The PDK used here is ASAP7 with modified .lib files: the timing, capacitance and power values were changed, while the .lef, .gds and wire RC files are unchanged. All results below are for the modified .lib, and differ from what the original PDK gives.

==> src/rtl/rle_decoder_8_pkg.sv <==
// Shared constants and types for the JPEG RLE decoder slice.
// Symbol packing matches the encoder array entries: {run, val}.
package rle_decoder_8_pkg;

  localparam int COEF_W   = 8;
  localparam int RUN_W    = 6;
  localparam int BLOCK_SZ = 64;
  localparam int LINE_SZ  = 8;
  localparam int POS_W    = 6;
  localparam int COL_W    = 3;
  localparam int ROW_W    = 3;
  localparam int LINE_W   = LINE_SZ * COEF_W;
  localparam int SYM_W    = RUN_W + COEF_W;

  localparam logic [POS_W-1:0] LAST_POS = POS_W'(BLOCK_SZ - 1);
  localparam logic [COL_W-1:0] LAST_COL = COL_W'(LINE_SZ - 1);

  typedef struct packed {
    logic [RUN_W-1:0]  run;
    logic [COEF_W-1:0] val;
  } sym_t;

  typedef enum logic [2:0] {
    ACT_IDLE,
    ACT_ZRUN,
    ACT_VAL,
    ACT_EOB,
    ACT_SYM
  } act_e;

  function automatic logic [RUN_W-1:0] room(
    input logic [POS_W-1:0] pos
  );
    return LAST_POS - pos;
  endfunction

endpackage

==> src/rtl/rle_decoder_8_if.sv <==
// Symbol input and line output handshake bundles.
// Master drives valid and payload, slave drives ready.
interface rle_sym_if;
  import rle_decoder_8_pkg::*;

  logic              sym_valid;
  logic              sym_ready;
  logic [RUN_W-1:0]  sym_run;
  logic [COEF_W-1:0] sym_val;
  logic              sym_eob;

  modport master (
    output sym_valid,
    output sym_run,
    output sym_val,
    output sym_eob,
    input  sym_ready
  );

  modport slave (
    input  sym_valid,
    input  sym_run,
    input  sym_val,
    input  sym_eob,
    output sym_ready
  );
endinterface

interface rle_row_if;
  import rle_decoder_8_pkg::*;

  logic              row_valid;
  logic              row_ready;
  logic [LINE_W-1:0] row_data;
  logic [ROW_W-1:0]  row_idx;
  logic              row_last;

  modport master (
    output row_valid,
    output row_data,
    output row_idx,
    output row_last,
    input  row_ready
  );

  modport slave (
    input  row_valid,
    input  row_data,
    input  row_idx,
    input  row_last,
    output row_ready
  );
endinterface

==> src/rtl/rle_decoder_8_line_packer.sv <==
// Collects coefficients into an 8-wide line buffer and
// publishes each completed line on a valid/ready port.
module rle_decoder_8_line_packer
  import rle_decoder_8_pkg::*;
(
  input  logic              clk,
  input  logic              rst_n,
  input  logic              i_wr,
  input  logic [COL_W-1:0]  i_col,
  input  logic [ROW_W-1:0]  i_row,
  input  logic [COEF_W-1:0] i_data,
  rle_row_if.master         row
);

  logic [LINE_W-1:0] r_lbuf;
  logic              r_valid;
  logic [LINE_W-1:0] r_data;
  logic [ROW_W-1:0]  r_idx;
  logic              r_last;

  logic [LINE_W-1:0] w_line;
  logic              w_done;

  always_comb begin
    w_line = r_lbuf;
    w_line[int'(i_col)*COEF_W +: COEF_W] = i_data;
  end

  assign w_done = i_wr & (i_col == LAST_COL);

  // Writes only arrive when the output is free or draining,
  // so a completing line never clobbers an unaccepted one.
  always_ff @(posedge clk or negedge rst_n) begin
    if (!rst_n) begin
      r_lbuf  <= '0;
      r_valid <= 1'b0;
      r_data  <= '0;
      r_idx   <= '0;
      r_last  <= 1'b0;
    end else begin
      if (i_wr) begin
        if (w_done) r_lbuf <= '0;
        else        r_lbuf <= w_line;
      end
      if (w_done) begin
        r_valid <= 1'b1;
        r_data  <= w_line;
        r_idx   <= i_row;
        r_last  <= (i_row == ROW_W'(LINE_SZ - 1));
      end else if (r_valid && row.row_ready) begin
        r_valid <= 1'b0;
      end
    end
  end

  assign row.row_valid = r_valid;
  assign row.row_data  = r_data;
  assign row.row_idx   = r_idx;
  assign row.row_last  = r_last;

endmodule

==> src/rtl/rle_decoder_8.sv <==
// RLE symbol decoder: expands (run, value) and EOB symbols
// into 64-coefficient blocks emitted as eight 8-wide lines.
module rle_decoder_8
  import rle_decoder_8_pkg::*;
(
  input  logic      clk,
  input  logic      reset,
  rle_sym_if.slave  sym,
  rle_row_if.master row,
  output logic      err
);

  logic [POS_W-1:0]  r_pos;
  logic [RUN_W-1:0]  r_zrun;
  logic              r_vpend;
  logic [COEF_W-1:0] r_vreg;
  logic              r_eob;
  logic              r_err;

  logic [POS_W-1:0]  w_pos;
  logic [RUN_W-1:0]  w_zrun;
  logic              w_vpend;
  logic [COEF_W-1:0] w_vreg;
  logic              w_eob;
  logic              w_err;

  logic              w_stall;
  logic              w_ready;
  logic              w_wr;
  logic [COEF_W-1:0] w_wdata;
  logic [RUN_W-1:0]  w_room;
  act_e              w_act;

  assign w_stall = row.row_valid & ~row.row_ready;
  assign w_room  = room(r_pos);

  // Ready is held low during reset so every output reads 0.
  assign w_ready = reset & ~w_stall & (r_zrun == '0)
                 & ~r_vpend & ~r_eob;

  assign sym.sym_ready = w_ready;
  assign err           = r_err;

  always_comb begin
    w_act = ACT_IDLE;
    if (!w_stall) begin
      if (r_zrun != '0)                w_act = ACT_ZRUN;
      else if (r_vpend)                w_act = ACT_VAL;
      else if (r_eob)                  w_act = ACT_EOB;
      else if (sym.sym_valid & w_ready) w_act = ACT_SYM;
    end
  end

  always_comb begin
    w_pos   = r_pos;
    w_zrun  = r_zrun;
    w_vpend = r_vpend;
    w_vreg  = r_vreg;
    w_eob   = r_eob;
    w_err   = r_err;
    w_wr    = 1'b0;
    w_wdata = '0;
    unique case (w_act)
      ACT_ZRUN: begin
        w_wr   = 1'b1;
        w_zrun = r_zrun - RUN_W'(1);
      end
      ACT_VAL: begin
        w_wr    = 1'b1;
        w_wdata = r_vreg;
        w_vpend = 1'b0;
      end
      ACT_EOB: w_wr = 1'b1;
      ACT_SYM: begin
        w_wr = 1'b1;
        unique case (1'b1)
          sym.sym_eob: w_eob = 1'b1;
          (!sym.sym_eob && sym.sym_run == '0):
            w_wdata = sym.sym_val;
          (!sym.sym_eob && sym.sym_run > w_room): begin
            // Run past block end: zero-fill, drop the value.
            w_err   = 1'b1;
            w_zrun  = w_room;
            w_vpend = 1'b0;
          end
          default: begin
            w_zrun  = sym.sym_run - RUN_W'(1);
            w_vreg  = sym.sym_val;
            w_vpend = 1'b1;
          end
        endcase
      end
      default: ;
    endcase
    if (w_wr) begin
      w_pos = r_pos + POS_W'(1);
      if (r_pos == LAST_POS) begin
        w_eob   = 1'b0;
        w_zrun  = '0;
        w_vpend = 1'b0;
      end
    end
  end

  always_ff @(posedge clk or negedge reset) begin
    if (!reset) begin
      r_pos   <= '0;
      r_zrun  <= '0;
      r_vpend <= 1'b0;
      r_vreg  <= '0;
      r_eob   <= 1'b0;
      r_err   <= 1'b0;
    end else begin
      r_pos   <= w_pos;
      r_zrun  <= w_zrun;
      r_vpend <= w_vpend;
      r_vreg  <= w_vreg;
      r_eob   <= w_eob;
      r_err   <= w_err;
    end
  end

  rle_decoder_8_line_packer u_packer (
    .clk    (clk),
    .rst_n  (reset),
    .i_wr   (w_wr),
    .i_col  (r_pos[COL_W-1:0]),
    .i_row  (r_pos[POS_W-1:COL_W]),
    .i_data (w_wdata),
    .row    (row)
  );

endmodule
==> src/flat_wrapper.sv <==
// flat-port wrapper written by rule: the top's interface ports become plain ports
module rle_decoder_8_flat import rle_decoder_8_pkg::*;
  (clk, reset, err, sym_sym_valid, sym_sym_run, sym_sym_val, sym_sym_eob, sym_sym_ready, row_row_valid, row_row_data, row_row_idx, row_row_last, row_row_ready);
  rle_sym_if sym_i ();
  rle_row_if row_i ();
  input  logic clk;
  input  logic reset;
  output logic err;
  input wire logic [$bits(sym_i.sym_valid)-1:0] sym_sym_valid;
  input wire logic [$bits(sym_i.sym_run)-1:0] sym_sym_run;
  input wire logic [$bits(sym_i.sym_val)-1:0] sym_sym_val;
  input wire logic [$bits(sym_i.sym_eob)-1:0] sym_sym_eob;
  output wire logic [$bits(sym_i.sym_ready)-1:0] sym_sym_ready;
  output wire logic [$bits(row_i.row_valid)-1:0] row_row_valid;
  output wire logic [$bits(row_i.row_data)-1:0] row_row_data;
  output wire logic [$bits(row_i.row_idx)-1:0] row_row_idx;
  output wire logic [$bits(row_i.row_last)-1:0] row_row_last;
  input wire logic [$bits(row_i.row_ready)-1:0] row_row_ready;
  assign sym_i.sym_valid = sym_sym_valid;
  assign sym_i.sym_run = sym_sym_run;
  assign sym_i.sym_val = sym_sym_val;
  assign sym_i.sym_eob = sym_sym_eob;
  assign sym_sym_ready = sym_i.sym_ready;
  assign row_row_valid = row_i.row_valid;
  assign row_row_data = row_i.row_data;
  assign row_row_idx = row_i.row_idx;
  assign row_row_last = row_i.row_last;
  assign row_i.row_ready = row_row_ready;
  rle_decoder_8 u_core (.clk(clk), .reset(reset), .sym(sym_i), .row(row_i), .err(err));
endmodule
==> config.mk <==
export PLATFORM = asap7
export DESIGN_NAME = rle_decoder_8_flat
export DESIGN_NICKNAME = d
export VERILOG_FILES = /design/src/rtl/rle_decoder_8_pkg.sv /design/src/rtl/rle_decoder_8_if.sv /design/src/rtl/rle_decoder_8_line_packer.sv /design/src/rtl/rle_decoder_8.sv /design/src/flat_wrapper.sv
export SDC_FILE = /design/constraint.sdc
export NUM_CORES = 1
export LEC_CHECK = 0
export BUFFER_PORTS_ARGS = -buffer_cell BUFx2_ASAP7_75t_R
export CAP_MARGIN = 20
export CORE_MARGIN = 0.75
export CORE_UTILIZATION = 60
export CORNER = TC
export DETAILED_ROUTE_END_ITERATION = 8
export GPL_TIMING_DRIVEN = 1
export PLACE_DENSITY = 0.83
export SYNTH_ARGS = -nofsm -noshare
export SYNTH_HDL_FRONTEND = slang
export SYNTH_HIERARCHICAL = 1
export SYNTH_MINIMUM_KEEP_SIZE = 0
export SYNTH_SLANG_ARGS = --single-unit
export TC_NLDM_LIB_FILES = /design/modified/asap7sc7p5t_AO_RVT_TT_nldm_211120.lib /design/modified/asap7sc7p5t_INVBUF_RVT_TT_nldm_220122.lib /design/modified/asap7sc7p5t_OA_RVT_TT_nldm_211120.lib /design/modified/asap7sc7p5t_SIMPLE_RVT_TT_nldm_211120.lib /design/modified/asap7sc7p5t_SEQ_RVT_TT_nldm_220123.lib
==> constraint.sdc <==
# times in ps, capacitances in fF
create_clock -name clk -period 1430 [get_ports clk]
set_clock_uncertainty 10 [all_clocks]
set_input_delay 429 -clock clk [delete_from_list [all_inputs] [get_ports clk]]
set_output_delay 429 -clock clk [all_outputs]
set_load 2 [all_outputs]
==> asap7_excerpts/config.mk <==
# Some lines of asap7/config.mk
# The design's config.mk overrides what is set with ?=.
export DONT_USE_CELLS          = *x1p*_ASAP7* *xp*_ASAP7*
export DONT_USE_CELLS          += SDF* ICG*
export IO_PLACER_H             ?= M4
export IO_PLACER_V             ?= M5
export MIN_ROUTING_LAYER       ?= M2
export MIN_CLK_ROUTING_LAYER   ?= M4
export MAX_ROUTING_LAYER       ?= M7
==> asap7_excerpts/tech.lef <==
# Some lines of asap7/lef/asap7_tech_1x_201209.lef
LAYER M2
  TYPE ROUTING ;
  DIRECTION HORIZONTAL ;
  WIDTH 0.018 ;
  PITCH 0.045 0.036 ;
END M2
LAYER M3
  TYPE ROUTING ;
  DIRECTION VERTICAL ;
  PITCH 0.036 ;
  WIDTH 0.018 ;
END M3
LAYER M4
  TYPE ROUTING ;
  DIRECTION HORIZONTAL ;
  PITCH 0.048 ;
  WIDTH 0.024 ;
END M4
LAYER M5
  TYPE ROUTING ;
  DIRECTION VERTICAL ;
  PITCH 0.048 ;
  WIDTH 0.024 ;
END M5
LAYER M6
  TYPE ROUTING ;
  DIRECTION HORIZONTAL ;
  PITCH 0.064 ;
  WIDTH 0.032 ;
END M6
LAYER M7
  TYPE ROUTING ;
  DIRECTION VERTICAL ;
  PITCH 0.064 ;
  WIDTH 0.032 ;
  TYPE ROUTING ;
  DIRECTION VERTICAL ;
END M7
# Some lines of asap7/lef/asap7sc7p5t_28_R_1x_220121a.lef
SITE asap7sc7p5t
  CLASS CORE ;
  SIZE 0.054 BY 0.270 ;
END asap7sc7p5t
==> asap7_excerpts/setRC.tcl <==
# Some lines of asap7/setRC.tcl
# kohm/um and fF/um, for estimates until the routed wires are extracted.
set_layer_rc -layer M2 -resistance 4.62311E-02 -capacitance 1.84542E-01
set_layer_rc -layer M3 -resistance 3.63251E-02 -capacitance 1.53955E-01
set_layer_rc -layer M4 -resistance 2.03083E-02 -capacitance 1.89434E-01
set_layer_rc -layer M5 -resistance 1.93005E-02 -capacitance 1.71593E-01
set_layer_rc -layer M6 -resistance 1.18619E-02 -capacitance 1.76146E-01
set_layer_rc -layer M7 -resistance 1.25311E-02 -capacitance 1.47030E-01
set_wire_rc -signal -resistance 3.23151E-02 -capacitance 1.73323E-01
set_wire_rc -clock -resistance 5.13971E-02 -capacitance 1.44549E-01
==> asap7_excerpts/modified/cells.lib <==
/* Modified .lib (not the original ASAP7 values) */
/* An excerpt, not the whole library; the values are the modified ones that the flow read. Cells:
   for some kinds of gate, the type with the most total area after synthesis (run 1). It also covers
   part of the worst setup path after synthesis (run 1). Delay tables are given for some arcs of
   that path, cut to the rows and columns near its slews and loads. Further tables are examples,
   with their first few index points only. All files have the units and conditions of the first.
   Other cells, attributes and tables are omitted. */
/* /design/modified/asap7sc7p5t_AO_RVT_TT_nldm_211120.lib (modified) */
library (asap7sc7p5t_AO_RVT_TT_nldm_211120) {
  delay_model : table_lookup;
  capacitive_load_unit (1,ff);
  leakage_power_unit : "1pW";
  time_unit : "1ps";
  voltage_unit : "1V";
  nom_voltage : 0.7;
  lu_table_template (delay_template_7x7_x1) {
    variable_1 : input_net_transition;
    variable_2 : total_output_net_capacitance;
  }
  cell (AO21x1_ASAP7_75t_R) {
    area : 0.08748;
    leakage_power () {
      value : 174.72;
    }
    pin (Y) {
      direction : output;
      function : "(A1 * A2) + (B)";
      timing () {
        related_pin : "A1";
        timing_sense : positive_unate;
        timing_type : combinational;
        cell_rise (delay_template_7x7_x1) {
          index_1 ("5, 10");
          index_2 ("0.72, 1.44");
          values ( \
            "21.5405, 25.7683", \
            "22.9718, 27.1976" \
          );
        }
      }
    }
    pin (A1) {
      direction : input;
      capacitance : 0.739513;
    }
    pin (A2) {
      direction : input;
      capacitance : 0.758127;
    }
    pin (B) {
      direction : input;
      capacitance : 0.75908;
    }
  }
}
/* /design/modified/asap7sc7p5t_INVBUF_RVT_TT_nldm_220122.lib (modified) */
library (asap7sc7p5t_INVBUF_RVT_TT_nldm_211120) {
  lu_table_template (delay_template_7x7_x1) {
    variable_1 : input_net_transition;
    variable_2 : total_output_net_capacitance;
  }
  power_lut_template (power_template_7x7_x1) {
    variable_1 : input_transition_time;
    variable_2 : total_output_net_capacitance;
  }
  cell (BUFx2_ASAP7_75t_R) {
    area : 0.0729;
    leakage_power () {
      value : 174.625;
    }
    pin (Y) {
      direction : output;
      function : "A";
      timing () {
        related_pin : "A";
        timing_sense : positive_unate;
        timing_type : combinational;
        cell_rise (delay_template_7x7_x1) {
          index_1 ("20, 40");
          index_2 ("2.88, 5.76, 11.52");
          values ( \
            "31.6386, 39.1035, 53.3695", \
            "38.4896, 46.0324, 60.3594" \
          );
        }
      }
    }
    pin (A) {
      direction : input;
      capacitance : 0.518251;
    }
  }
  cell (INVx1_ASAP7_75t_R) {
    area : 0.04374;
    leakage_power () {
      value : 52.6936;
    }
    pin (Y) {
      direction : output;
      function : "!A";
      timing () {
        related_pin : "A";
        timing_sense : negative_unate;
        timing_type : combinational;
        cell_fall (delay_template_7x7_x1) {
          index_1 ("5, 10, 20");
          index_2 ("0.72, 1.44, 2.88, 5.76");
          values ( \
            "7.38637, 10.3274, 16.0861, 27.5812", \
            "9.48701, 12.4963, 18.2493, 29.7035", \
            "12.4305, 16.4504, 22.6341, 34.0673" \
          );
        }
      }
      internal_power () {
        related_pin : "A";
        rise_power (power_template_7x7_x1) {
          index_1 ("5, 10");
          index_2 ("0.72, 1.44, 2.88");
          values ( \
            "0.170206, 0.17466, 0.177668", \
            "0.162732, 0.166933, 0.16822" \
          );
        }
      }
    }
    pin (A) {
      direction : input;
      capacitance : 0.787309;
    }
  }
}
/* /design/modified/asap7sc7p5t_OA_RVT_TT_nldm_211120.lib (modified) */
library (asap7sc7p5t_OA_RVT_TT_nldm_211120) {
  lu_table_template (delay_template_7x7_x1) {
    variable_1 : input_net_transition;
    variable_2 : total_output_net_capacitance;
  }
  power_lut_template (power_template_7x7_x1) {
    variable_1 : input_transition_time;
    variable_2 : total_output_net_capacitance;
  }
  cell (OA21x2_ASAP7_75t_R) {
    area : 0.10206;
    leakage_power () {
      value : 179.6;
    }
    pin (Y) {
      direction : output;
      function : "(A1 * B) + (A2 * B)";
      timing () {
        related_pin : "A1";
        timing_sense : positive_unate;
        timing_type : combinational;
        cell_rise (delay_template_7x7_x1) {
          index_1 ("5, 10");
          index_2 ("1.44, 2.88");
          values ( \
            "17.2486, 20.2644", \
            "18.4923, 21.5061" \
          );
        }
      }
      internal_power () {
        related_pin : "B";
        when : "(!A1 * A2)";
        rise_power (power_template_7x7_x1) {
          index_1 ("5, 10");
          index_2 ("1.44, 2.88");
          values ( \
            "0.315803, 0.331064", \
            "0.30907, 0.323871" \
          );
        }
      }
    }
    pin (A1) {
      direction : input;
      capacitance : 0.75437;
    }
    pin (A2) {
      direction : input;
      capacitance : 0.795452;
    }
    pin (B) {
      direction : input;
      capacitance : 0.778809;
    }
  }
}
/* /design/modified/asap7sc7p5t_SIMPLE_RVT_TT_nldm_211120.lib (modified) */
library (asap7sc7p5t_SIMPLE_RVT_TT_nldm_211120) {
  lu_table_template (delay_template_7x7_x1) {
    variable_1 : input_net_transition;
    variable_2 : total_output_net_capacitance;
  }
  cell (AND2x2_ASAP7_75t_R) {
    area : 0.08748;
    leakage_power () {
      value : 227.675;
    }
    pin (Y) {
      direction : output;
      function : "(A * B)";
    }
    pin (A) {
      direction : input;
      capacitance : 0.550992;
    }
    pin (B) {
      direction : input;
      capacitance : 0.600007;
    }
  }
  cell (AND3x1_ASAP7_75t_R) {
    area : 0.08748;
    pin (Y) {
      direction : output;
      function : "(A * B * C)";
      timing () {
        related_pin : "B";
        timing_sense : positive_unate;
        timing_type : combinational;
        cell_rise (delay_template_7x7_x1) {
          index_1 ("20, 40, 80, 160");
          index_2 ("1.44, 2.88");
          values ( \
            "39.7051, 48.2105", \
            "45.0132, 53.6482", \
            "52.7522, 61.5494", \
            "63.5579, 72.4989" \
          );
        }
      }
      timing () {
        related_pin : "C";
        timing_sense : positive_unate;
        timing_type : combinational;
        cell_rise (delay_template_7x7_x1) {
          index_1 ("20, 40");
          index_2 ("0.72, 1.44, 2.88");
          values ( \
            "34.3673, 39.2942, 47.8022", \
            "38.1978, 43.2456, 51.8814" \
          );
        }
      }
    }
    pin (A) {
      direction : input;
      capacitance : 0.672321;
    }
    pin (B) {
      direction : input;
      capacitance : 0.630437;
    }
    pin (C) {
      direction : input;
      capacitance : 0.629611;
    }
  }
  cell (MAJx2_ASAP7_75t_R) {
    area : 0.13122;
    leakage_power () {
      value : 208.439;
    }
    pin (Y) {
      direction : output;
      function : "(A * B) + (A * C) + (B * C)";
      timing () {
        related_pin : "A";
        timing_sense : positive_unate;
        timing_type : combinational;
        cell_rise (delay_template_7x7_x1) {
          index_1 ("5, 10, 20");
          index_2 ("1.44, 2.88");
          values ( \
            "21.5884, 25.4192", \
            "23.058, 26.8812", \
            "26.2804, 30.0887" \
          );
        }
      }
    }
    pin (A) {
      direction : input;
      capacitance : 0.794832;
    }
    pin (B) {
      direction : input;
      capacitance : 1.49985;
    }
    pin (C) {
      direction : input;
      capacitance : 1.27548;
    }
  }
  cell (NAND2x1_ASAP7_75t_R) {
    area : 0.08748;
    leakage_power () {
      value : 71.1637;
    }
    pin (Y) {
      direction : output;
      function : "(!A) + (!B)";
      timing () {
        related_pin : "A";
        timing_sense : negative_unate;
        timing_type : combinational;
        cell_rise (delay_template_7x7_x1) {
          index_1 ("5, 10, 20, 40");
          index_2 ("1.44, 2.88, 5.76");
          values ( \
            "11.3401, 16.2544, 25.9968", \
            "12.8809, 17.7788, 27.5284", \
            "15.9413, 20.8999, 30.649", \
            "21.5223, 27.3234, 37.1634" \
          );
        }
      }
    }
    pin (A) {
      direction : input;
      capacitance : 1.17832;
    }
    pin (B) {
      direction : input;
      capacitance : 1.17849;
    }
  }
  cell (NOR2x1_ASAP7_75t_R) {
    area : 0.08748;
    leakage_power () {
      value : 73.0359;
    }
    pin (Y) {
      direction : output;
      function : "(!A * !B)";
      timing () {
        related_pin : "A";
        timing_sense : negative_unate;
        timing_type : combinational;
        cell_rise (delay_template_7x7_x1) {
          index_1 ("5, 10");
          index_2 ("0.72, 1.44");
          values ( \
            "13.2945, 17.3134", \
            "15.4483, 19.4989" \
          );
        }
      }
    }
    pin (A) {
      direction : input;
      capacitance : 1.28174;
    }
    pin (B) {
      direction : input;
      capacitance : 1.30199;
    }
  }
  cell (OR2x2_ASAP7_75t_R) {
    area : 0.08748;
    leakage_power () {
      value : 204.253;
    }
    pin (Y) {
      direction : output;
      function : "(A) + (B)";
      timing () {
        related_pin : "A";
        timing_sense : positive_unate;
        timing_type : combinational;
        cell_rise (delay_template_7x7_x1) {
          index_1 ("5, 10, 20");
          index_2 ("1.44, 2.88");
          values ( \
            "19.2508, 22.761", \
            "21.0864, 24.6132", \
            "24.59, 28.0713" \
          );
        }
      }
    }
    pin (A) {
      direction : input;
      capacitance : 0.511784;
    }
    pin (B) {
      direction : input;
      capacitance : 0.525972;
    }
  }
  cell (TIEHIx1_ASAP7_75t_R) {
    area : 0.04374;
    leakage_power () {
      value : 1.20126;
    }
    pin (H) {
      direction : output;
      function : "1";
    }
  }
  cell (XNOR2x2_ASAP7_75t_R) {
    area : 0.16038;
    leakage_power () {
      value : 234.172;
    }
    pin (Y) {
      direction : output;
      function : "(A * B) + (!A * !B)";
      timing () {
        related_pin : "A";
        timing_sense : positive_unate;
        timing_type : combinational;
        when : "B";
        cell_rise (delay_template_7x7_x1) {
          index_1 ("5, 10, 20");
          index_2 ("1.44, 2.88, 5.76");
          values ( \
            "31.0583, 36.2998, 45.3012", \
            "32.6959, 37.9367, 46.9399", \
            "35.8844, 41.1079, 50.0775" \
          );
        }
      }
    }
    pin (A) {
      direction : input;
      capacitance : 1.05047;
    }
    pin (B) {
      direction : input;
      capacitance : 1.01558;
    }
  }
}
/* /design/modified/asap7sc7p5t_SEQ_RVT_TT_nldm_220123.lib (modified) */
library (asap7sc7p5t_SEQ_RVT_TT_nldm_220123) {
  lu_table_template (delay_template_7x7) {
    variable_1 : input_net_transition;
    variable_2 : total_output_net_capacitance;
  }
  power_lut_template (passive_power_template_7x1) {
    variable_1 : input_transition_time;
  }
  cell (DFFASRHQNx1_ASAP7_75t_R) {
    area : 0.37908;
    leakage_power () {
      value : 334.724;
    }
    pin (QN) {
      direction : output;
      function : "IQN";
      timing () {
        related_pin : "CLK";
        timing_sense : non_unate;
        timing_type : rising_edge;
        cell_rise (delay_template_7x7) {
          index_1 ("5, 10, 20");
          index_2 ("0.72, 1.44, 2.88");
          values ( \
            "43.0802, 47.437, 54.6013", \
            "44.529, 48.8843, 56.0535", \
            "47.3475, 51.7174, 58.8789" \
          );
        }
      }
    }
    pin (CLK) {
      direction : input;
      capacitance : 0.587882;
      internal_power () {
        when : "(!D * !RESETN * !SETN * !QN)";
        rise_power (passive_power_template_7x1) {
          index_1 ("5, 10");
          values ( \
            "0.328427, 0.324853" \
          );
        }
      }
    }
    pin (D) {
      direction : input;
      capacitance : 0.713332;
    }
    pin (RESETN) {
      direction : input;
      capacitance : 0.939533;
    }
    pin (SETN) {
      direction : input;
      capacitance : 1.3709;
    }
    ff (IQN,IQNN) {
      clear : "!SETN";
      clocked_on : "CLK";
      next_state : "!D";
      preset : "!RESETN";
    }
  }
}
The following results are with the modified .lib, not the original.
Word level (Yosys, flattened, before mapping):

Index checks and enable logic that the tools add are counted.

* multiplexer cells: 24
* multiply operators: 0
* eq/ne operators: 7
* add/subtract/negate cells: 5
* shifts and indexed selects: 2
* div/mod/pow operators: 0
* bitwise gates (word level): 12
* order comparisons: 1
* reduce and logical (&&, ||, !) cells: 13

Operators by type and width (number)
* $bwmux W64: 1
* $mux W64: 1
* $shift A8 B33 Y64 const A: 1
* $shiftx A8 B33 Y64: 1
* $neg A6 Y33: 1
* $pmux W6 S2: 2
* $pmux W8 S2: 1
* $mux W3: 5
* $logic_not A6 Y1: 2
* $mux W6: 2
* $sub A6 B1 Y6 const B: 2
* $eq A3 B3 Y1 const B: 3
* $mux W1: 9
* $mux W8: 1
* $and A1 B1 Y1: 7
* $add A6 B1 Y6 const B: 1
* $eq A3 B2 Y1 const B: 2
* $eq A6 B6 Y1 const B: 1
* $gt A6 B6 Y1: 1
* $reduce_bool A6 Y1: 1
* $sub A6 B6 Y6 const A: 1
* $not A1 Y1: 5
* $pmux W1 S2: 2
* $reduce_and A2 Y1: 2
* 7 further kinds: 9

* memories kept: 0
* logic and storage cells: 75
* memory bits (read-only): 0
* output and inout bits: 71
* register bits after elaboration: 156
* memory bits (writable): 0
* bits in latches: 0

Longest topological paths before layout:

Gate-level depths: netlist (run 1).

* depth after elaboration: 18
* gate-level depth with buffers: 10

By module:

The synthesis (run 1) kept the hierarchy.

By module, submodules not included
* rle_decoder_8_line_packer: instances 1, cells an instance 512, sequential area each 47.385 um2, area each 79.169 um2
* rle_decoder_8: instances 1, cells an instance 160, sequential area each 8.719 um2, area each 22.322 um2

Worst setup path before layout (run 1):

OpenSTA, ideal clock, no wires.

* path kind: input-to-output
* start: input row_row_ready
* end: output sym_sym_ready
* path buffers: 1
* arrival time: 593.9 ps
* stages on the path: 5
* slack: 397.1 ps
* cells stage by stage: INVx1 NAND2x1 AND3x1 BUFx2 AND3x1

* cells in the longest elaborated chain, start to end: 7

Ends and longest elaborated chain
* from (decl): line flat_wrapper.sv:18 `input wire logic [$bits(row_i.row_ready)-1:0] row_row_ready;`
* $not A1 Y1: line rle_decoder_8.sv:34 `assign w_stall = row.row_valid & ~row.row_ready;`
* $and A1 B1 Y1: line rle_decoder_8.sv:34
* $not A1 Y1: line rle_decoder_8.sv:38 `assign w_ready = reset & ~w_stall & (r_zrun == '0)`
* $and A1 B1 Y1 (2 in a row): line rle_decoder_8.sv:38
* $and A1 B1 Y1 (2 in a row): line rle_decoder_8.sv:39 `& ~r_vpend & ~r_eob;`
* to (decl): line flat_wrapper.sv:13 `output wire logic [$bits(sym_i.sym_ready)-1:0] sym_sym_ready;`

Every way passes these cells.

Worst setup path after layout (run 1):

Ends and elaborated chain as after synthesis.

Use of the excerpt's cells after synthesis (run 1):

Cells by type
* DFFASRHQNx1: number 148, area of all instances 56.104 um2
* INVx1: number 143, area of all instances 6.255 um2
* OA21x2: number 46, area of all instances 4.695 um2
* NAND2x1: number 48, area of all instances 4.199 um2
* AO21x1: number 44, area of all instances 3.849 um2
* AND2x2: number 25, area of all instances 2.187 um2
* NOR2x1: number 22, area of all instances 1.925 um2
* BUFx2: number 24, area of all instances 1.750 um2
* XNOR2x2: number 9, area of all instances 1.443 um2
* AND3x1: number 8, area of all instances 0.700 um2
* OR2x2: number 3, area of all instances 0.262 um2
* MAJx2: number 1, area of all instances 0.131 um2
* TIEHIx1: number 2, area of all instances 0.087 um2
* other types (27): number 149, area of all instances 17.904 um2
* total: number 672, area of all instances 101.491 um2

Worst setup path after synthesis (run 1), arc by arc:

OpenSTA, ideal clock, no wires.

* path kind: input-to-output
* input arrival: 429.0 ps

Arcs
* INVx1: arc A to Y, transitions rise to fall, input transition 0.0 ps, load 1.67 fF, arc delay 9.1 ps
* NAND2x1: arc A to Y, transitions fall to rise, input transition 15.1 ps, load 4.12 fF, arc delay 23.6 ps
* AND3x1: arc C to Y, transitions rise to rise, input transition 37.4 ps, load 1.14 fF, arc delay 40.7 ps
* BUFx2: arc A to Y, transitions rise to rise, input transition 22.6 ps, load 6.88 fF, arc delay 42.8 ps
* AND3x1: arc B to Y, transitions rise to rise, input transition 42.0 ps, load 2.00 fF, arc delay 48.8 ps

* arrival time: 593.9 ps
* data required time: 991.0 ps
* slack: 397.1 ps

The following results are with the modified .lib, not the original.
==> results.txt, run 1 <==
----------------------------------------------------
[Status]
  Outcome ... completed

[Die]
  Total Die Area ... 210 µm²
  Number of placed I/O pins ... 90
  Vert. Die Dim ... 14.5 µm
  Number of core rows ... 47
  Placeable Area ... 164 µm²
  Die Span X ... 14.5 µm
  Initial Utilization ... 61.7%

[Pwr]
  Leakage power figure ... 0.0986 µW
  Total power divided by cell area ... 4940 mW/mm²
  VDD IR max ... 1290 µV
  Post-layout power ... 593 µW
  Share of power burned in the clock network ... 24.3%
  Net switching power figure ... 209 µW
  Gate power share ... 43.9%
  Switching share of power ... 35.2%
  Part of the total power dissipated in sequential elements ... 31.8%
  Internal Power ... 385 µW

[Finish]
  Final layout net count ... 907
  Syn-to-layout area delta ... 18.4%
  Number of antenna diodes ... 0
  Fraction of final layout cells sized beyond drive strength 1 ... 25.8%
  Post-Layout Inst Area ... 120 µm²
  Fillers ... 794

[Synth]
  Yosys top cell area share ... 55.3%
  Syn Area/Cell ... 0.151 µm²
  Asr flop ratio synth ... 100%
  Most common cell in the synthesized netlist ... DFFASRHQNx1
  Warnings, synthesis ... 34
  Cell count after synthesis ... 672
  Post-synth cell types ... 40
  Part of the Yosys area used for sequential elements ... 55.3%
  Biggest area contributors in the synthesized netlist ... DFFASRHQNx1 (55%), INVx1 (6.2%), OA21x2 (4.6%), NAND2x1 (4.1%), AO21x1 (3.8%)
  Netlist Area Pre-Place ... 101 µm²
  Largest area contributor in the synthesized netlist ... DFFASRHQNx1
  Ranking of synthesized cells by instance count ... DFFASRHQNx1 (148), INVx1 (143), NAND2x1 (48)
  Post-synthesis register bit count ... 148
  Most used DFF post-synth ... DFFASRHQNx1

[Placed design]
  Estimated wirelength of the detail-placed design ... 1280 µm
  Placed cell area ... 114 µm²
  Final RePlAce weighted congestion ... 0.572
  Port Buffers ... 89

[GRT]
  Largest net degree at the start of global routing ... 96
  Overall fraction of global-route tracks in use ... 11.3%
  Number of global-route vias before repair ... 6341
  Global-route wire length before repair ... 3030 µm
  Sum of overflow across all layers after global routing ... 0

[Worst setup path]
  Kind of start point of the critical path ... input port
  Type of the worst setup path ... input port to output pin
  Top fanout value on the critical path ... 11
  Data required time of the worst path ... 991 ps
  Sort of element at the end of the critical path ... output pin
  Data arrival time of the critical path ... 664 ps

[Timing]
  Max Clk Rate ... 906 MHz
  Period utilization ... 77.1%
  Final setup fails ... 0
  Setup repair after global routing missed its margin ... no
  Time the final worst path needs with I/O delays and setup ... 1103 ps
  Worst hold margin ... 40.0 ps
  Sum Neg Setup Slack ... 0 ps
  Final hold vios ... 0
  Max_slew headroom ... 26.9%
  Worst-Margin Slew ... 234 ps
  Number of max-slew violations in the final report ... 0

[Clock network]
  Number of clock sinks seen by CTS ... 148
  TritonCTS clock tree ... done
  Clock latency at the later pin of the worst-skew pair ... 107 ps
  TritonCTS buffer count ... 17
  Resized cells post-CTS ... 0
  Buffers from clock root to sink, at most ... 2
  CTS H-tree lvls ... 4
  Root cell of the clock tree ... BUFx4
  Number of hold buffers added after cts ... 0
  Clock edge transition at the registers on the reported setup and hold paths ... 21 ps
  Number of buffers inserted by post-CTS setup repair ... 0

[Detailed routing]
  Detailed-route wire length per cell ... 1.89 µm
  Total length of routed wires ... 1870 µm
  Number of routed nets with antenna violations ... 0
  Number of DRC violations after detailed routing ... 0
  Total vias in the final route ... 6795
  Number of iterations in the first detailed-routing pass ... 4
  1st-iter DRT viols ... 195
  Vias per cell ... 6.84

[Flow run]
  Max Cap Viol ... 0

[Min path]
  Worst hold-check path type ... flip-flop to flip-flop

----------------------------------------------------
-- flip-flops by register name, indices dropped and copies added, names as in the netlist --
name / count
u_core/u_packer/row.row_last: 1
u_core/err: 1
u_core/r_pos: 6
u_core/r_vreg: 8
u_core/u_packer/row.row_valid: 1
u_core/u_packer/row.row_idx: 3
u_core/u_packer/r_lbuf: 56
u_core/r_eob: 1
u_core/r_zrun: 6
u_core/u_packer/row.row_data: 64
u_core/r_vpend: 1
-- area by class of cell --
type / count / area (µm²) / share of cell area [%]
sequential: 148 / 56.1 / 46.7
tap: 94 / 2.74 / 2.28
timing repair buffer: 94 / 7.12 / 5.92
clock buffer: 25 / 5.82 / 4.84
clock inverter: 6 / 0.394 / 0.328
tie: 148 / 6.47 / 5.39
inverter: 143 / 6.27 / 5.22
multi-input combinational: 336 / 35.2 / 29.3
-- power by group through the flow --
stage          logic (µW)  registers, µW  clock network, µW
6_report              260            189                144
5_1_grt               270            191                149
4_1_cts               260            189                145
3_5_place_dp          259            192                  0
3_3_place_gp          255            192                  0
2_1_floorplan         226            190                  0
-- layer usage --
metal  up-vias  routed length [µm]  global-route usage [%]
M7           -                   0                       0
M6           0                   0                       0
M5           0                  55                    3.46
M4          72                 220                    2.78
M3         511                 991                    23.8
M2        3726                 608                    25.3
M1        2486                   -                       -
-- metrics by stage --
step | std cells | setup slack [ps] | util [%]
after floorplan | 818 | 397 | -
after global placement | 963 | 333 | 69.3
after detailed placement | 963 | 329 | 69.3
after CTS | 994 | 327 | 73.0
after global routing | 994 | 317 | 73.0
final | 994 | 327 | 73.0
-- placed cells by master (no fill, tap or decap), drive strengths merged, types with 7 or more instances in the layout --
cell type / instances
AND4: 23
AO32: 25
NAND2: 48
XNOR2: 9
AND2: 26
NOR2: 22
AND3: 10
OAI22: 8
OA21: 46
BUF: 119
INV: 149
AO21: 51
AOI21: 7
DFFASRHQN: 148
AND5: 8
AO22: 27
TIEHI: 148
-- kinds of logic (layout without fill, tap and decap cells) --
family / after synthesis / in the layout / synth area share, %
compound gates: 176 / 176 / 19.1
xor+xnor: 10 / 10 / 1.58
fa+ha+maj: 1 / 1 / 0.129
buf+inv: 186 / 268 / 9.93
flops: 148 / 148 / 55.3
other cells: 2 / 148 / 0.0862
simple gates: 149 / 149 / 13.8
-- worst paths after layout --
check	startpoint	endpoint	slack [ps]	depth (start not counted)
worst max-delay path	row_row_ready	sym_sym_ready	327	6
worst min-delay path	u_core/u_packer/row.row_valid$_DFFE_PN0P_	u_core/u_packer/row.row_valid$_DFFE_PN0P_	40	1
worst max register to register	u_core/r_zrun[0]$_DFF_PN0_	u_core/u_packer/row.row_data[53]$_DFFE_PN0P_	787	9
worst min register to register	u_core/u_packer/row.row_valid$_DFFE_PN0P_	u_core/u_packer/row.row_valid$_DFFE_PN0P_	40	1
max in group asynchronous	reset	u_core/u_packer/r_lbuf[15]$_DFFE_PN0P_	878	2
min in group asynchronous	reset	u_core/r_vreg[3]$_DFFE_PN0P_	333	1
-- critical path, cell delays in order --
cell,delay (ps)
BUFx2,21
INVx1,18
NAND2x1,28
AND3x1,82
AND3x1,54
BUFx2,31
No activity file was read; power rests on OpenSTA's default activity.
==> run 2, diff against run 1 <==
--- a/config.mk
+++ b/config.mk
@@ -8,11 +8,11 @@
 export BUFFER_PORTS_ARGS = -buffer_cell BUFx2_ASAP7_75t_R
 export CAP_MARGIN = 20
 export CORE_MARGIN = 0.75
-export CORE_UTILIZATION = 60
+export CORE_UTILIZATION = 59
 export CORNER = TC
 export DETAILED_ROUTE_END_ITERATION = 8
 export GPL_TIMING_DRIVEN = 1
-export PLACE_DENSITY = 0.83
+export PLACE_DENSITY = 0.82
 export SYNTH_ARGS = -nofsm -noshare
 export SYNTH_HDL_FRONTEND = slang
 export SYNTH_HIERARCHICAL = 1
==> constraint.sdc (replaced) <==
# times in ps, capacitances in fF
create_clock -name clk -period 1130 [get_ports clk]
set_clock_uncertainty 10 [all_clocks]
set_input_delay 339 -clock clk [delete_from_list [all_inputs] [get_ports clk]]
set_output_delay 339 -clock clk [all_outputs]
set_load 2 [all_outputs]
The following results are with the modified .lib, not the original.
==> run 2 against run 1 <==
Compared with the run above: via count is 0.32% lower; total power increased by 25%; routed wire length is 1.4% higher; register-to-register slack lost 280 ps; design area decreased by 0.29%; sequential share of layout area up 0.14 points; combinational power up 27%; utilization is 2.3 points lower; sequential power is 26% higher; non-clock buffer count rose by 1; setup slack got worse by 120 ps; die area increased by 1.5%; highest routed layer unchanged.
==> results.txt, run 2 (synthesized netlist as in run 1, its figures left out) <==
----------------------------------------------------
[Status]
  Outcome ... completed

[Timing]
  Final setup fails ... 0
  Time the final worst path needs with I/O delays and setup ... 919 ps
  Max_slew headroom ... 16.3%
  Worst hold margin ... 40.0 ps
  Worst-Margin Slew ... 268 ps
  Max Clk Rate ... 1090 MHz
  Number of max-slew violations in the final report ... 0
  Period utilization ... 81.3%
  Final hold vios ... 0
  Sum Neg Setup Slack ... 0 ps
  Setup repair after global routing missed its margin ... no

[Finish]
  Number of flip-flops under the largest register name ... 64
  Final layout net count ... 908
  Syn-to-layout area delta ... 18.0%
  Fraction of final layout cells sized beyond drive strength 1 ... 25.8%
  Number of antenna diodes ... 0
  Top library cells by usage in the layout, fill and taps aside ... DFFASRHQNx1 (148), TIEHIx1 (148), INVx1 (142)

[Die]
  Placeable Area ... 169 µm²
  Total Die Area ... 214 µm²
  Number of placed I/O pins ... 90
  Vert. Die Dim ... 14.6 µm
  Initial Utilization ... 59.9%
  Number of core rows ... 48
  Die Span X ... 14.6 µm

[Clock network]
  Buffers from clock root to sink, at most ... 2
  Number of buffers inserted by post-CTS setup repair ... 0
  Number of hold buffers added after cts ... 0
  CTS H-tree lvls ... 4
  Root cell of the clock tree ... BUFx4
  TritonCTS clock tree ... done
  TritonCTS buffer count ... 17
  Clock edge transition at the registers on the reported setup and hold paths ... 21 ps
  Clock latency at the later pin of the worst-skew pair ... 108 ps
  Resized cells post-CTS ... 0
  Number of clock sinks seen by CTS ... 148

[Worst setup path]
  Type of the worst setup path ... input port to output pin
  Sort of element at the end of the critical path ... output pin
  Top fanout value on the critical path ... 11
  Internal reg-to-reg setup slack ... 507 ps
  Data required time of the worst path ... 781 ps
  Endpoint of the lowest-slack register-to-register path ... u_core/u_packer/r_lbuf[19]$_DFFE_PN0P_
  Worst reg2reg path startpoint ... u_core/r_zrun[0]$_DFF_PN0_
  Data arrival time of the critical path ... 570 ps
  Kind of start point of the critical path ... input port
  Path depth of the worst reg2reg path ... 7

[Detailed routing]
  Vias per cell ... 6.80
  Detailed-route wire length per cell ... 1.91 µm
  Total length of routed wires ... 1900 µm
  Total vias in the final route ... 6773
  Number of iterations in the first detailed-routing pass ... 4
  1st-iter DRT viols ... 269
  Number of DRC violations after detailed routing ... 0
  Number of routed nets with antenna violations ... 0

[Min path]
  Number of cells on the worst hold path ... 1
  Endpoint, Worst Hold ... u_core/u_packer/row.row_valid$_DFFE_PN0P_
  Worst hold-check path type ... flip-flop to flip-flop
  Source of the worst hold timing path ... u_core/u_packer/row.row_valid$_DFFE_PN0P_

[GRT]
  Number of global-route vias before repair ... 6491
  Global-route wire length before repair ... 3080 µm
  Largest net degree at the start of global routing ... 61
  Sum of overflow across all layers after global routing ... 0
  Overall fraction of global-route tracks in use ... 11.4%

[Flow run]
  Max Cap Viol ... 0

[Pwr]
  Leakage power figure ... 0.0976 µW
  Total power divided by cell area ... 6200 mW/mm²
  VDD IR max ... 1560 µV

[Placed design]
  Final RePlAce weighted congestion ... 0.580
  Estimated wirelength of the detail-placed design ... 1310 µm
  Port Buffers ... 89

----------------------------------------------------
==> run 2: per-layer routing <==
| layer | vias to the layer above | wire [µm] | GRT usage, % |
|---|---|---|---|
| M7 | - | 0 | 0 |
| M6 | 0 | 0 | 0 |
| M5 | 0 | 55 | 3.66 |
| M4 | 74 | 196 | 2.48 |
| M3 | 487 | 1010 | 24.3 |
| M2 | 3725 | 635 | 25.3 |
| M1 | 2487 | - | - |
==> run 2: cell type report <==
type	instances	area [µm²]
tie cells	148	6.47
repair buffers	95	7.14
well taps	96	2.80
clock inverters	7	0.481
inverters	143	6.27
clock buffers	23	5.29
fillers	839	49.6
multi-input cells	336	35.2
flip-flops and latches	148	56.1
==> run 2: power breakdown <==
part | internal [µW] | switching [µW]
registers | 216 | 23.6
clock network | 105 | 68.6
logic | 157 | 173
total | 478 | 265
==> run 2: how the worst max path moves through the flow <==
stage | depth (start not counted) | slack [ps] | startpoint | end
floorplan | 5 | 277 | row_row_ready | sym_sym_ready
global placement | 6 | 216 | row_row_ready | sym_sym_ready
detailed placement | 6 | 213 | row_row_ready | sym_sym_ready
CTS | 6 | 211 | row_row_ready | sym_sym_ready
global route | 6 | 201 | row_row_ready | sym_sym_ready
finish | 6 | 211 | row_row_ready | sym_sym_ready
==> run 2: critical path, stage by stage <==
cell	delay (ps)
BUFx2	21
INVx1	17
NAND2x1	26
AND3x1	82
AND3x1	52
BUFx2	30
==> run 2: stage by stage <==
step	total power, µW	area, µm²	setup slack [ps]	util [%]	cells
2_1_floorplan	526	108	277	-	818
6_report	743	120	211	70.7	996
5_1_grt	761	120	201	70.7	996
4_1_cts	742	120	211	70.7	996
3_3_place_gp	566	114	216	67.3	966
3_5_place_dp	571	114	213	67.3	966
==> run 3, diff against run 2 <==
--- a/config.mk
+++ b/config.mk
@@ -5,14 +5,15 @@
 export SDC_FILE = /design/constraint.sdc
 export NUM_CORES = 1
 export LEC_CHECK = 0
+export ABC_AREA = 1
 export BUFFER_PORTS_ARGS = -buffer_cell BUFx2_ASAP7_75t_R
 export CAP_MARGIN = 20
 export CORE_MARGIN = 0.75
-export CORE_UTILIZATION = 59
+export CORE_UTILIZATION = 54
 export CORNER = TC
 export DETAILED_ROUTE_END_ITERATION = 8
 export GPL_TIMING_DRIVEN = 1
-export PLACE_DENSITY = 0.82
+export PLACE_DENSITY = 0.78
 export SYNTH_ARGS = -nofsm -noshare
 export SYNTH_HDL_FRONTEND = slang
 export SYNTH_HIERARCHICAL = 1
==> constraint.sdc (replaced) <==
# times in ps, capacitances in fF
create_clock -name clk -period 765 [get_ports clk]
set_clock_uncertainty 10 [all_clocks]
set_input_delay 229.5 -clock clk [delete_from_list [all_inputs] [get_ports clk]]
set_output_delay 229.5 -clock clk [all_outputs]
set_load 2 [all_outputs]
The following results are with the modified .lib, not the original.
==> run 3 against run 2 <==
Compared with the run above: sequential share of layout area fell by 8.1 points; register-to-register slack got worse by 310 ps; cell count rose by 25%; worst hold slack got worse by 1.8 ps; clock power grew 49%; first-iteration DRC count down 34%; combinational power grew to 2.6 times the previous value; critical endpoint is now u_core/u_packer/r_lbuf[32]$_DFFE_PN0P_; largest cell class is now multi-input combinational cells; largest power group unchanged.
==> results.txt, run 3 <==
----------------------------------------------------
[Synth]
  Post-synthesis register bit count ... 149
  Cell count after synthesis ... 904
  Syn Area/Cell ... 0.143 µm²
  Warnings, synthesis ... 34
  Most common cell in the synthesized netlist ... OAI21x1
  Most used DFF post-synth ... DFFASRHQNx1
  Ranking of synthesized cells by instance count ... OAI21x1 (249), DFFASRHQNx1 (149), INVx1 (137)
  Largest area contributor in the synthesized netlist ... DFFASRHQNx1
  Post-synth cell types ... 35
  Biggest area contributors in the synthesized netlist ... DFFASRHQNx1 (44%), OAI21x1 (22%), NAND2x1 (8.9%), INVx1 (4.6%), OR2x2 (3.3%)
  Asr flop ratio synth ... 100%
  Part of the Yosys area used for sequential elements ... 43.7%
  Yosys top cell area share ... 43.7%
  Netlist Area Pre-Place ... 129 µm²

[Pwr]
  Leakage power figure ... 0.113 µW
  VDD IR max ... 4920 µV
  Total power divided by cell area ... 10700 mW/mm²
  Post-layout power ... 1560 µW

[Worst setup path]
  Sort of element at the end of the critical path ... flip-flop
  Data arrival time of the critical path ... 704 ps
  Slowest cell on crit path ... INVx4
  Top fanout value on the critical path ... 48
  Kind of start point of the critical path ... input port
  Worst path cell trace ... BUFx2 > INVx1 > NAND2x1 > AND3x1 > NAND2x1 > OAI21x1 > NOR2x2 > INVx6 > OA21x2 > INVx4 > OAI21x1
  CP max stage delay ... 106 ps
  Data required time of the worst path ... 837 ps
  Number of buffers and inverters on the critical path ... 4
  Type of the worst setup path ... input port to flip-flop
  CP delay by family, top ... buffers and inverters

[Clock network]
  CTS H-tree lvls ... 4
  TritonCTS clock tree ... done
  Number of buffers inserted by post-CTS setup repair ... 0
  TritonCTS buffer count ... 17
  Number of hold buffers added after cts ... 0
  Resized cells post-CTS ... 0
  Buffers from clock root to sink, at most ... 2
  Clock latency at the later pin of the worst-skew pair ... 114 ps
  Clock edge transition at the registers on the reported setup and hold paths ... 25 ps
  Root cell of the clock tree ... BUFx4
  Number of clock sinks seen by CTS ... 149

[Placed design]
  Port Buffers ... 89
  Final RePlAce weighted congestion ... 0.538
  Placed insts ... 1212
  Estimated wirelength of the detail-placed design ... 1640 µm
  Worst-case setup slack after placement ... 46.4 ps

[Timing]
  Final setup fails ... 0
  Number of max-slew violations in the final report ... 0
  Worst-Margin Slew ... 265 ps
  Max_slew headroom ... 17.3%
  Final hold vios ... 0
  Smallest setup slack after layout ... 133 ps
  Max Clk Rate ... 1580 MHz
  Sum Neg Setup Slack ... 0 ps
  Time the final worst path needs with I/O delays and setup ... 632 ps
  Setup repair after global routing missed its margin ... no
  Period utilization ... 82.6%

[Detailed routing]
  Number of routed nets with antenna violations ... 0
  Vias per cell ... 6.76
  Detailed-route wire length per cell ... 1.88 µm
  Number of iterations in the first detailed-routing pass ... 4
  Number of DRC violations after detailed routing ... 0
  Total length of routed wires ... 2330 µm
  Total vias in the final route ... 8406
  1st-iter DRT viols ... 177

[Finish]
  Fraction of final layout cells sized beyond drive strength 1 ... 22.6%
  Final standard cell utilization of the core ... 61.4%
  Most common cell after layout, fill and taps aside ... OAI21x1
  Top library cells by usage in the layout, fill and taps aside ... OAI21x1 (249), DFFASRHQNx1 (149), TIEHIx1 (149)
  Number of antenna diodes ... 0
  Syn-to-layout area delta ... 12.8%
  Number of flip-flops under the largest register name ... 64
  Final std cells w/o fill ... 1244
  Final layout net count ... 1136
  Fillers ... 1291

[Die]
  Placeable Area ... 238 µm²
  Total Die Area ... 288 µm²
  Number of core rows ... 57
  Initial Utilization ... 54.4%
  Number of placed I/O pins ... 90
  Vert. Die Dim ... 17.0 µm
  Die Span X ... 17.0 µm

[GRT]
  Sum of overflow across all layers after global routing ... 0
  Largest net degree at the start of global routing ... 67
  Number of global-route vias before repair ... 7755
  Global-route wire length before repair ... 3830 µm
  Overall fraction of global-route tracks in use ... 10.3%

[Min path]
  Worst hold-check path type ... flip-flop to flip-flop

[Status]
  Outcome ... completed

[Flow run]
  Max Cap Viol ... 0

----------------------------------------------------
==> run 3: cell types whose count changed after synthesis, moves of 12 or more <==
cell and change:
AO32x1 -25, AO22x1 -25, NOR2x1 -12, OA21x2 -17
AND2x2 -24, OR2x2 +46, OR3x1 +23, AND4x1 -21
NAND2x1 +84, OAI21x1 +243, AO21x1 -42
==> run 3: layer usage <==
metal	global-route usage (%)	up-vias	routed length [µm]
M1	-	3130	-
M2	25.3	4735	867
M3	20.7	476	1180
M4	2.57	65	232
M5	2.15	0	58
M6	0	0	0
M7	0	-	0
==> run 3: area by class of cell <==
class	count	area, µm²	share of cell area, %
Timing Repair Buffer	108	8.51	5.83
Tie cell	149	6.52	4.47
Sequential cell	149	56.5	38.7
Clock buffer	19	4.24	2.91
Tap cell	114	3.32	2.28
Clock inverter	13	1.79	1.23
Multi-Input combinational cell	544	58.2	39.9
Inverter	148	6.82	4.68
==> run 3: worst paths after layout <==
path | start | end | slack [ps] | depth (start not counted)
min in group asynchronous | reset | u_core/u_packer/row.row_data[32]$_DFFE_PN0P_ | 114 | 1
setup / recovery | row_row_ready | u_core/u_packer/r_lbuf[32]$_DFFE_PN0P_ | 133 | 11
hold / removal | u_core/err$_DFFE_PN0P_ | u_core/err$_DFFE_PN0P_ | 38 | 1
max in group asynchronous | reset | u_core/u_packer/r_lbuf[51]$_DFFE_PN0P_ | 391 | 3
hold reg to reg | u_core/err$_DFFE_PN0P_ | u_core/err$_DFFE_PN0P_ | 38 | 1
setup reg to reg | u_core/r_zrun[0]$_DFF_PN0_ | u_core/u_packer/r_lbuf[32]$_DFFE_PN0P_ | 196 | 10
==> run 3: worst register-to-register path, delay by kind of cell, from the launching register on <==
| family | cells | stage delay [ps] |
|---|---|---|
| buffers and inverters | 3 | 172 |
| DFF | 1 | 78 |
| AOI/OAI and AO/OA | 3 | 156 |
| and+or+nand+nor | 4 | 135 |
==> run 3: report_power, final <==
| group | leakage [µW] | total (µW) | switching, µW | internal [µW] |
|---|---|---|---|---|
| clock | 0.0100 | 260 | 124 | 136 |
| sequential | 0.0281 | 452 | 68.0 | 384 |
| combinational | 0.0750 | 843 | 510 | 333 |
| total | 0.113 | 1560 | 702 | 853 |
==> run 3: metrics by stage <==
step	hold WS (ps)	instance area, µm²
6_report	38.3	146
5_1_grt	39.6	146
4_1_cts	38.5	146
3_5_place_dp	38.3	140
3_3_place_gp	38.6	140
2_1_floorplan	37.1	136
==> run 3: cell families after synthesis <==
| kind of cell | count (synthesis) | synth area share, % |
|---|---|---|
| other | 2 | 0.0676 |
| xor gates and xnor gates | 11 | 1.37 |
| and+or+nand+nor | 243 | 17.7 |
| DFF | 149 | 43.7 |
| buffers and inverters | 209 | 11.3 |
| AOI/OAI and AO/OA | 290 | 26.0 |
